==> config.mk <==
export PLATFORM = ihp-sg13g2
export DESIGN_NAME = multicycle_main_fsm
export DESIGN_NICKNAME = d
export VERILOG_FILES = /design/src/rtl/multicycle_main_fsm.sv
export SDC_FILE = /design/constraint.sdc
export NUM_CORES = 1
export LEC_CHECK = 0
export BUFFER_PORTS_ARGS = -buffer_cell sg13g2_buf_2
export CAP_MARGIN = 20
export CORE_AREA = 20 20 83 86
export DETAILED_ROUTE_END_ITERATION = 10
export DIE_AREA = 0 0 103 106
export SLEW_MARGIN = 20
export SYNTH_ARGS = -nofsm -noshare
export SYNTH_HDL_FRONTEND = slang
export SYNTH_SLANG_ARGS = --single-unit
==> constraint.sdc <==
create_clock -name clk -period 0.9 [get_ports clk]
set_input_delay 0.135 -clock clk [delete_from_list [all_inputs] [get_ports clk]]
set_output_delay 0.135 -clock clk [all_outputs]
set_load 0.01 [all_outputs]
==> src/rtl/multicycle_main_fsm.sv <==
//==============================================================================
// Module      : multicycle_main_fsm
// Description : Main control FSM of the multicycle ARMv4 core. Steps one
//               instruction through fetch, decode and execute over several
//               cycles, sharing one ALU, one memory port and the register file.
// Revision    : 1.0 - initial release
//------------------------------------------------------------------------------
// Ports
//   clk        in   1  clock, rising edge
//   rst_n      in   1  asynchronous active-low reset
//   Op         in   2  Instr[27:26]
//   Funct      in   6  Instr[25:20]; [5]=immediate, [0]=load
//   MemReady   in   1  memory access completes in a cycle where high
//   IRWrite    out  1  load instruction register
//   NextPC     out  1  write PC with PC+4
//   RegW       out  1  register-file write (before condition gating)
//   MemW       out  1  memory write (before condition gating)
//   Branch     out  1  branch PC write (before condition gating)
//   AdrSrc     out  1  0=PC, 1=ALUOut as memory address
//   ALUSrcA    out  1  0=register A, 1=PC
//   ALUSrcB    out  2  00=register B, 01=ExtImm, 10=constant 4
//   ResultSrc  out  2  00=ALUOut, 01=read data, 10=ALU result
//   ALUOp      out  1  1=data-processing decode, 0=force ADD
//   InstrDone  out  1  pulse on the final cycle of each instruction
//   State      out  4  current state code
//==============================================================================
`default_nettype none

module multicycle_main_fsm (
    input  logic       clk,
    input  logic       rst_n,
    input  logic [1:0] Op,
    input  logic [5:0] Funct,
    input  logic       MemReady,
    output logic       IRWrite,
    output logic       NextPC,
    output logic       RegW,
    output logic       MemW,
    output logic       Branch,
    output logic       AdrSrc,
    output logic       ALUSrcA,
    output logic [1:0] ALUSrcB,
    output logic [1:0] ResultSrc,
    output logic       ALUOp,
    output logic       InstrDone,
    output logic [3:0] State
);

    typedef enum logic [3:0] {
        FETCH  = 4'd0,
        DECODE = 4'd1,
        MEMADR = 4'd2,
        MEMRD  = 4'd3,
        MEMWB  = 4'd4,
        MEMWR  = 4'd5,
        EXECR  = 4'd6,
        EXECI  = 4'd7,
        ALUWB  = 4'd8,
        BRANCH = 4'd9
    } state_t;

    state_t state_q;
    state_t state_d;

    // Unconditioned strobes; gated by rst_n below so nothing fires in reset.
    logic ir_write_raw;
    logic next_pc_raw;
    logic reg_w_raw;
    logic mem_w_raw;
    logic branch_raw;
    logic done_raw;

    // Only the I and L bits of Funct steer this FSM.
    logic unused_funct;
    assign unused_funct = ^Funct[4:1];

    always_ff @(posedge clk or negedge rst_n) begin
        if (!rst_n) begin
            state_q <= FETCH;
        end else begin
            state_q <= state_d;
        end
    end

    always_comb begin
        state_d      = FETCH;
        ir_write_raw = 1'b0;
        next_pc_raw  = 1'b0;
        reg_w_raw    = 1'b0;
        mem_w_raw    = 1'b0;
        branch_raw   = 1'b0;
        done_raw     = 1'b0;
        AdrSrc       = 1'b0;
        ALUSrcA      = 1'b0;
        ALUSrcB      = 2'b00;
        ResultSrc    = 2'b00;
        ALUOp        = 1'b0;

        case (state_q)
            FETCH: begin
                ALUSrcA      = 1'b1;
                ALUSrcB      = 2'b10;
                ResultSrc    = 2'b10;
                ir_write_raw = MemReady;
                next_pc_raw  = MemReady;
                state_d      = MemReady ? DECODE : FETCH;
            end
            DECODE: begin
                // ALU forms PC+8 for the register-file R15 read.
                ALUSrcA   = 1'b1;
                ALUSrcB   = 2'b10;
                ResultSrc = 2'b10;
                case (Op)
                    2'b00:   state_d = Funct[5] ? EXECI : EXECR;
                    2'b01:   state_d = MEMADR;
                    2'b10:   state_d = BRANCH;
                    default: begin
                        // Undefined class retires as a NOP right here.
                        state_d  = FETCH;
                        done_raw = 1'b1;
                    end
                endcase
            end
            MEMADR: begin
                ALUSrcB = 2'b01;
                state_d = Funct[0] ? MEMRD : MEMWR;
            end
            MEMRD: begin
                AdrSrc  = 1'b1;
                state_d = MemReady ? MEMWB : MEMRD;
            end
            MEMWB: begin
                ResultSrc = 2'b01;
                reg_w_raw = 1'b1;
                done_raw  = 1'b1;
                state_d   = FETCH;
            end
            MEMWR: begin
                // Write request stays up for the whole memory wait.
                AdrSrc    = 1'b1;
                mem_w_raw = 1'b1;
                done_raw  = MemReady;
                state_d   = MemReady ? FETCH : MEMWR;
            end
            EXECR: begin
                ALUOp   = 1'b1;
                state_d = ALUWB;
            end
            EXECI: begin
                ALUSrcB = 2'b01;
                ALUOp   = 1'b1;
                state_d = ALUWB;
            end
            ALUWB: begin
                reg_w_raw = 1'b1;
                done_raw  = 1'b1;
                state_d   = FETCH;
            end
            BRANCH: begin
                ALUSrcB    = 2'b01;
                ResultSrc  = 2'b10;
                branch_raw = 1'b1;
                done_raw   = 1'b1;
                state_d    = FETCH;
            end
            default: begin
                // Illegal codes 10..15: all outputs stay 0, recover to FETCH.
                state_d = FETCH;
            end
        endcase
    end

    assign IRWrite   = rst_n & ir_write_raw;
    assign NextPC    = rst_n & next_pc_raw;
    assign RegW      = rst_n & reg_w_raw;
    assign MemW      = rst_n & mem_w_raw;
    assign Branch    = rst_n & branch_raw;
    assign InstrDone = rst_n & done_raw;
    assign State     = state_q;

endmodule

`default_nettype wire

==> results of run 1 <==
[power groups by stage]
stage	registers (mW)	clock network (mW)	logic (mW)
2_1_floorplan	0.394	0	0.656
3_3_place_gp	0.425	0	0.845
3_5_place_dp	0.426	0	0.856
4_1_cts	0.437	0.110	0.954
5_1_grt	0.452	0.125	1.12
6_report	0.442	0.107	1.01
[tightest hold or removal path, cell delays in order]
cell,delay (ns)
buf_2,0.06
nand3_1,0.04
a21oi_1,0.06
[cells in the final DEF (no fill, tap or decap)]
master,instances
o21ai_1,3
nor2_1,4
nor2_2,1
nor2b_1,2
nor4_2,2
nand2b_1,5
nand3_1,6
buf_8,2
nand3b_1,2
buf_4,1
a21oi_1,3
or3_1,1
xnor2_1,2
nor3_2,1
nor3_1,3
buf_1,11
a21o_1,2
or2_1,1
and4_1,1
buf_2,28
nand2_1,3
nor2b_2,1
inv_1,3
dfrbpq_2,4
inv_2,1
nor4_1,2
[layer usage]
| metal | global-route usage, % | wire, microns | vias up |
|---|---|---|---|
| Metal5 | 0 | 0 | - |
| Metal4 | 0 | 7 | 0 |
| Metal3 | 3.88 | 834 | 4 |
| Metal2 | 7.77 | 1370 | 215 |
| Metal1 | - | - | 276 |
[final timing paths]
path                            startpoint  cells past startpoint    endpoint
worst min register to register    State[1]                      3    State[3]
worst min-delay path              Funct[0]                      3    State[1]
max in group asynchronous            rst_n                      1    State[2]
min in group asynchronous            rst_n                      1    State[3]
worst max register to register    State[2]                      5    State[2]
worst max-delay path              State[0]                      5  ALUSrcB[0]
[final cells by class]
| class | instances | share of cell area [%] |
|---|---|---|
| Clock buffer | 3 | 2.49 |
| Multi-Input combinational cell | 45 | 43.1 |
| Inverter | 4 | 2.16 |
| Timing Repair Buffer | 39 | 33.7 |
| Sequential cell | 4 | 18.6 |
[cell families after synthesis]
| family | Yosys count | synth area share, % |
|---|---|---|
| xor+xnor | 2 | 3.70 |
| buf+inv | 11 | 16.7 |
| simple gates | 35 | 44.4 |
| compound gates | 8 | 10.2 |
| flops | 4 | 25.0 |
[repair_timing]
item                                    in CTS  in global routing
setup buffers                                6                  3
gates resized for setup                      9                  4
endpoints found under the setup margin      10                 13
endpoints found under the hold margin        0                  0
pin swaps                                    1                  5
==> results.toml, run 1 <==
[outcome]
outcome = "finished, violations left"
violations = "negative setup slack"

[sta]
worst_slack_ns = -0.0349
skew_ns = 0.000573
fin_crit_ns = 0.935
relSlewSlack_pct = 95.4
rsz0062_at_grt = "yes"
period_share_pct = 104
fin_tns_setup_ns = -0.0993
hold_ws_ns = 0.208
drv_fanout = 0
finalMaxSlewViolations = 0
hold_viol_final = 0
setup_viol = 5
tightest_slew_ns = 0.116
fmax_mhz = 1070

[power_and_ir_drop]
p_sw_mw = 0.606
pwr_density_cell_nw_per_um2 = 1430
p_leak_nw = 171
p_seq_share_pct = 28.3
clkPwrFrac_pct = 6.8
p_total_mw = 1.56
p_sw_share_pct = 38.7
p_comb_share_pct = 64.9
ir_drop_uv = 8320
intPower_mw = 0.958

[place]
gp_congestion = 0.475
dpl.hpwl_microns = 1730
dp_slack_ns = 0.0354
dp.cells = 83
placed_cell_area_sq_um = 945
port_buffers = 23

[worst_setup_path]
endpoint_kind = "output port"
crit_type = "register to output port"
critPathBufInv = 2
slowest_stage = "dfrbpq_2"
arrival_ns = 0.80
cpPeakStageDelay_ns = 0.22
reg2reg_slack_ns = 0.04
cpMostUsedCell = "buf_2"
cp_cell_sequence = "buf_2 > xnor2_1 > nand3b_1 > o21ai_1 > buf_2"
path_max_fanout = 8
crit_required_ns = 0.76
path_delay_family = "flip-flops"
start_kind = "register"

[floorplanning]
die_h_microns = 106
die_width_microns = 103
rows = 16
start_util_pct = 20.8
n_tap_cell = 0
boundaryPins = 28
core_sq_um = 3770
die-area_sq_um = 10900

[cells_and_area]
register_area_sq_um = 203
largest_reg_flops = 4
stdcell_count = 95
fin_nets = 108
final_util_pct = 29.0
num_antenna_cells = 0
multi_input_area_sq_um = 472
final_layout_size_suffix_gt1_share_pct = 43.2
fillCellCount = 278
final_cell_area_sq_um = 1090
area_growth_pct = 39.6

[clock_network]
cts_buffers = 3
holdBufCountCts = 0
cts-root-to-sink-buffers = 2
insertion_delay_ns = 0.13
cts_max_level = 1
clock-root-buffer = "buf_2"
cts.sinks = 4
clkTransAtPathRegs_ns = 0.03
cts_tree = "built"

[global_route]
antenna_found_initial = 0
grt-ovfl-total = 0
grt_start_max_net_pins = 9
grt_pass1_wl_microns = 3120
track_usage_pct = 2.76
first_global_vias = 484

[synth]
synthCells = 60
synth_top_area_share_pct = 25.0
yosysSeqAreaShare_pct = 25.0
synth_cell_type_count = 22
synth_common_cells = "6 x nand3_1, 5 x nand2b_1, 5 x nor2_1"
synth-seq-cells = 4
synth_warnings = 1
syn_area_sq_um = 784
synth.most_common_cell = "nand3_1"
syn-num-nets = 71
ys_top_cells_by_area = "dfrbpq_1 25%, buf_8 9.0%, nand3_1 6.9%, nand2b_1 5.8%, nor4_2 5.6%"
yosys_most_used_dff = "dfrbpq_1"
avgSynthCellArea_sq_um = 13.1
synth.largest_area_cell = "dfrbpq_1"

[detailed_routing]
vias = 495
dr.first_iter.drc_count = 65
wire_per_inst_microns = 23.2
ant_nets = 0
viasPerCell = 5.21
firstDrtPassIters = 3
drcViolationCount = 0
routed_wl_microns = 2210

[hold_path]
hp-class = "primary input to register"

[job]
maxCapViolCount = 0
Note: power is estimated with default switching activity, not from simulation.
==> inputs of run 2 (changes only) <==
==> constraint.sdc (replaced) <==
create_clock -name clk -period 0.9 [get_ports clk]
set_input_delay 0.135 -clock clk [delete_from_list [all_inputs] [get_ports clk]]
set_output_delay 0.135 -clock clk [all_outputs]
set_load 0.02 [all_outputs]
==> run 2 against run 1 <==
  * The run still ends with negative setup slack unresolved
  * Sequential cell count is the same
  * Clock power grew 19%
  * Clock skew is 0.00082 ns higher
  * Global-route usage increased by 0.18 points
  * Setup slack lost 0.023 ns
  * Fmax is 2.4% lower
  * Sequential power down 4.5%
  * Wire length up 4.7%
  * Sequential share of layout area is 1.1 points lower
  * Critical path type unchanged
  * Largest power group unchanged
  * Highest routed layer unchanged
==> results.toml, run 2 (same netlist as run 1, synthesis figures left out) <==
[detailed_routing]
route.metal4.wl_microns = 31
dr.first_iter.drc_count = 43
wire_per_inst_microns = 22.6
drcViolationCount = 0
vias = 534
viasPerCell = 5.24
ant_nets = 0
routed_wl_microns = 2310
wl_metal3_microns = 989
firstDrtPassIters = 4
wl_metal2_microns = 1290

[power_and_ir_drop]
pwr_density_cell_nw_per_um2 = 1510
p_comb_share_pct = 68.7
p_sw_mw = 0.768
ir_drop_uv = 16100
p_total_mw = 1.76
p_leak_nw = 165
intPower_mw = 0.990
p_sw_share_pct = 43.7
clkPwrFrac_pct = 7.2
p_seq_share_pct = 24.0

[hold_path]
hp-class = "primary input to async pin"

[sta]
period_share_pct = 106
finalMaxSlewViolations = 0
hold_ws_ns = 0.192
rsz0062_at_grt = "yes"
relSlewSlack_pct = 93.5
skew_ns = 0.00139
setup_viol = 6
tightest_slew_ns = 0.163
drv_fanout = 0
fmax_mhz = 1040
worst_slack_ns = -0.0578
fin_crit_ns = 0.958
hold_viol_final = 0

[outcome]
outcome = "finished, violations left"
violations = "negative setup slack"

[clock_network]
clock-root-buffer = "buf_2"
cts_buffers = 3
cts_tree = "built"
cts-root-to-sink-buffers = 2
holdBufCountCts = 0
insertion_delay_ns = 0.14
cts_max_level = 1
cts.sinks = 4
clkTransAtPathRegs_ns = 0.03

[worst_setup_path]
reg2reg_slack_ns = 0.06
crit_required_ns = 0.76
endpoint_kind = "output port"
regToRegEndpoint = "State[2]"
crit_start = "State[0]"
path_max_fanout = 8
reg2reg_from = "State[2]"
start_kind = "register"
arrival_ns = 0.82
reg2reg_depth = 4
crit_type = "register to output port"

[place]
dp_slack_ns = 0.0422
placed_cell_area_sq_um = 989
gp_congestion = 0.528
dp.cells = 88
dpl.hpwl_microns = 1860
port_buffers = 23

[global_route]
grt_pass1_wl_microns = 3480
antenna_found_initial = 0
grt_start_max_net_pins = 9
track_usage_pct = 2.95
first_global_vias = 570
grt-ovfl-total = 0

[floorplanning]
die-area_sq_um = 10900
die_width_microns = 103
boundaryPins = 28
core_sq_um = 3770
rows = 16
die_h_microns = 106
start_util_pct = 20.8
n_tap_cell = 0

[cells_and_area]
final_layout_size_suffix_gt1_share_pct = 45.1
final_cell_mix = "28 x buf_2, 19 x buf_1, 6 x nand3_1"
fillCellCount = 278
final_cell_area_sq_um = 1160
layout_commonest_cell = "buf_2"
largest_reg_flops = 4
fin_nets = 114
area_growth_pct = 48.6
stdcell_count = 102
num_antenna_cells = 0

[job]
maxCapViolCount = 0
## run 2: how the worst max path moves through the flow
stage / depth (start not counted) / end / slack [ns]
detailed placement: 4 / InstrDone / 0.04
finish: 4 / InstrDone / -0.06
global placement: 4 / InstrDone / 0.05
floorplan: 5 / NextPC / -0.07
CTS: 5 / ALUSrcB[0] / -0.04
global route: 5 / ALUSrcB[0] / -0.12
## run 2: area by class of cell
type	count	area [sq um]	share of cell area [%]
flip-flops and latches	4	203	17.4
clock buffers	4	34.5	2.96
multi-input cells	45	497	42.7
repair buffers	45	405	34.7
inverters	4	25.4	2.18
## run 2: timing repair
| action | 4_1_cts | 5_1_grt |
|---|---|---|
| setup buffers | 10 | 4 |
| pin swaps | 6 | 6 |
| cloned | 0 | 0 |
| hold endpoints to repair | 0 | 0 |
| endpoints found under the setup margin | 10 | 17 |
| resized for setup | 4 | 10 |
## run 2: power groups by stage
| stage | Combinational [mW] | Sequential, mW | Clock [mW] |
|---|---|---|---|
| 6_report | 1.21 | 0.422 | 0.127 |
| 5_1_grt | 1.32 | 0.432 | 0.138 |
| 4_1_cts | 1.15 | 0.419 | 0.127 |
| 3_5_place_dp | 1.00 | 0.443 | 0 |
| 3_3_place_gp | 0.983 | 0.441 | 0 |
| 2_1_floorplan | 0.771 | 0.433 | 0 |
## run 2: critical path, stage by stage, from the launching register on
cell and delay [ns]:
dfrbpq_2 0.22, nor2b_1 0.09, o21ai_1 0.08, and4_2 0.21, buf_8 0.08
## run 2: stage by stage
stage / TNS [ns] / util, %
3_5_place_dp: 0 / 26.2
4_1_cts: -0.177 / 29.6
6_report: -0.160 / 30.9
2_1_floorplan: -0.0671 / -
5_1_grt: -0.685 / 30.9
3_3_place_gp: 0 / 26.2
## run 2: per-layer routing
layer	GRT usage, %	part of all wire, %	vias up
Metal3	4.41	43	8
Metal5	0	0	-
Metal1	-	-	290
Metal2	7.91	56	236
Metal4	0	1.3	0
==> inputs of run 3 (changes only) <==
GPL_TIMING_DRIVEN = 0   (was not set)
==> run 3 against run 2 <==
  * The run still ends with negative setup slack unresolved
  * Sequential cell count did not move
  * Via count grew 17%
  * Power rose by 50%
  * Cell area grew 40%
  * Critical path depth grew 3
==> results.toml, run 3 (same netlist as run 1, synthesis figures left out) <==
[outcome]
outcome = "finished, violations left"
violations = "negative setup slack"

[sta]
relSlewSlack_pct = 94.9
hold_viol_final = 0
fin_crit_ns = 1.07
rsz0062_at_grt = "yes"
fmax_mhz = 938
worst_slack_ns = -0.166
tightest_slew_ns = 0.127
setup_viol = 13
fin_tns_setup_ns = -1.18
finalMaxSlewViolations = 0
period_share_pct = 118
skew_ns = 0.00135
drv_fanout = 0

[worst_setup_path]
crit_required_ns = 0.76
slowest_stage = "dfrbpq_2"
start_kind = "register"
endpoint_kind = "output port"
cpPeakStageDelay_ns = 0.19
path_delay_family = "simple AND/OR/NAND/NOR gates"
cp_num_cells = 7
crit_type = "register to output port"
critPathBufInv = 4
cpMostUsedCell = "buf_8"
reg2reg_depth = 5
path_max_fanout = 5
reg2reg_from = "State[2]"
arrival_ns = 0.93
crit_start = "State[0]"
cp_cell_sequence = "buf_8 > buf_16 > buf_1 > nand3_1 > nand2b_1 > and4_2 > buf_8"

[cells_and_area]
final_util_pct = 43.3
fin_nets = 128
largest_reg_flops = 4
register_area_sq_um = 203
final_cell_area_sq_um = 1630
num_antenna_cells = 0
layout_commonest_cell = "buf_2"
final_cell_mix = "26 x buf_2, 21 x buf_1, 11 x buf_8"
area_growth_pct = 109
multi_input_area_sq_um = 539
fillCellCount = 255
final_layout_size_suffix_gt1_share_pct = 56.9

[detailed_routing]
wl_metal3_microns = 1100
wire_per_inst_microns = 25.5
firstDrtPassIters = 4
vias = 627
ant_nets = 0
routed_wl_microns = 2960
viasPerCell = 5.41
drcViolationCount = 0
route.metal4.wl_microns = 103
wl_metal2_microns = 1750
dr.first_iter.drc_count = 73

[hold_path]
whs_path_depth = 3
hp-class = "primary input to register"
hp-start = "Funct[0]"

[floorplanning]
boundaryPins = 28
die_h_microns = 106
die_width_microns = 103
rows = 16
die-area_sq_um = 10900
n_tap_cell = 0
start_util_pct = 20.8
core_sq_um = 3770

[clock_network]
clock-root-buffer = "buf_2"
cts_buffers = 3
cts_tree = "built"
insertion_delay_ns = 0.14
holdBufCountCts = 0
cts.sinks = 4
cts-root-to-sink-buffers = 2
cts_max_level = 1
clkTransAtPathRegs_ns = 0.03

[global_route]
track_usage_pct = 3.51
grt_pass1_wl_microns = 4060
metal3_usage_pct = 4.97
grt.busiest_layer = "Metal2"
first_global_vias = 621
gr-usage-metal2_pct = 9.79
antenna_found_initial = 0
grt_start_max_net_pins = 9
metal4_usage_pct = 0
grt-ovfl-total = 0

[job]
maxCapViolCount = 0

[place]
dpl.hpwl_microns = 1830
port_buffers = 23
placed_cell_area_sq_um = 1060
gp_congestion = 0.529

[power_and_ir_drop]
pwr_density_cell_nw_per_um2 = 1620
p_leak_nw = 147
p_total_mw = 2.65
ir_drop_uv = 18100
-- run 3: cell type report --
class	instances	area share [%]
timing repair buffer	55	45.5
inverter	4	3.00
clock buffer	4	2.11
sequential	4	12.4
buffer	4	4.00
multi-input combinational	45	33.0
-- run 3: worst min-delay path, delay by kind of cell --
kind,cells,cell delay (ns)
compound gates,1,0.06
simple gates,1,0.05
buf+inv,1,0.06
-- run 3: per-layer routing --
metal,part of all wire [%],vias to the layer above
Metal1,-,319
Metal2,59,287
Metal3,37,21
Metal4,3.5,0
Metal5,0,-
-- run 3: report_power, final --
| group | total, mW | internal, mW | switching, mW |
|---|---|---|---|
| sequential | 0.406 | 0.358 | 0.0479 |
| clock | 0.129 | 0.0776 | 0.0514 |
| combinational | 2.11 | 1.22 | 0.895 |
-- run 3: worst paths after layout --
kind	to	slack (ns)
min in group asynchronous	State[2]	0.22
max reg2reg	State[2]	0.01
max in group asynchronous	State[0]	0.66
min	State[1]	0.20
max	InstrDone	-0.17
min reg2reg	State[1]	0.49
-- run 3: per-stage QoR --
step	std cells	setup WS (ns)	hold slack (ns)
floorplan	60	-0.0671	0.232
global placement	83	-0.0458	0.346
detailed placement	87	-0.229	0.344
CTS	107	-0.150	0.196
global route	116	-0.241	0.184
finish	116	-0.166	0.196
-- run 3: timing repair --
| action | CTS | global route |
|---|---|---|
| resized for setup | 38 | 20 |
| pin swaps | 15 | 10 |
| setup endpoints to repair | 16 | 16 |
| setup buffers | 18 | 12 |
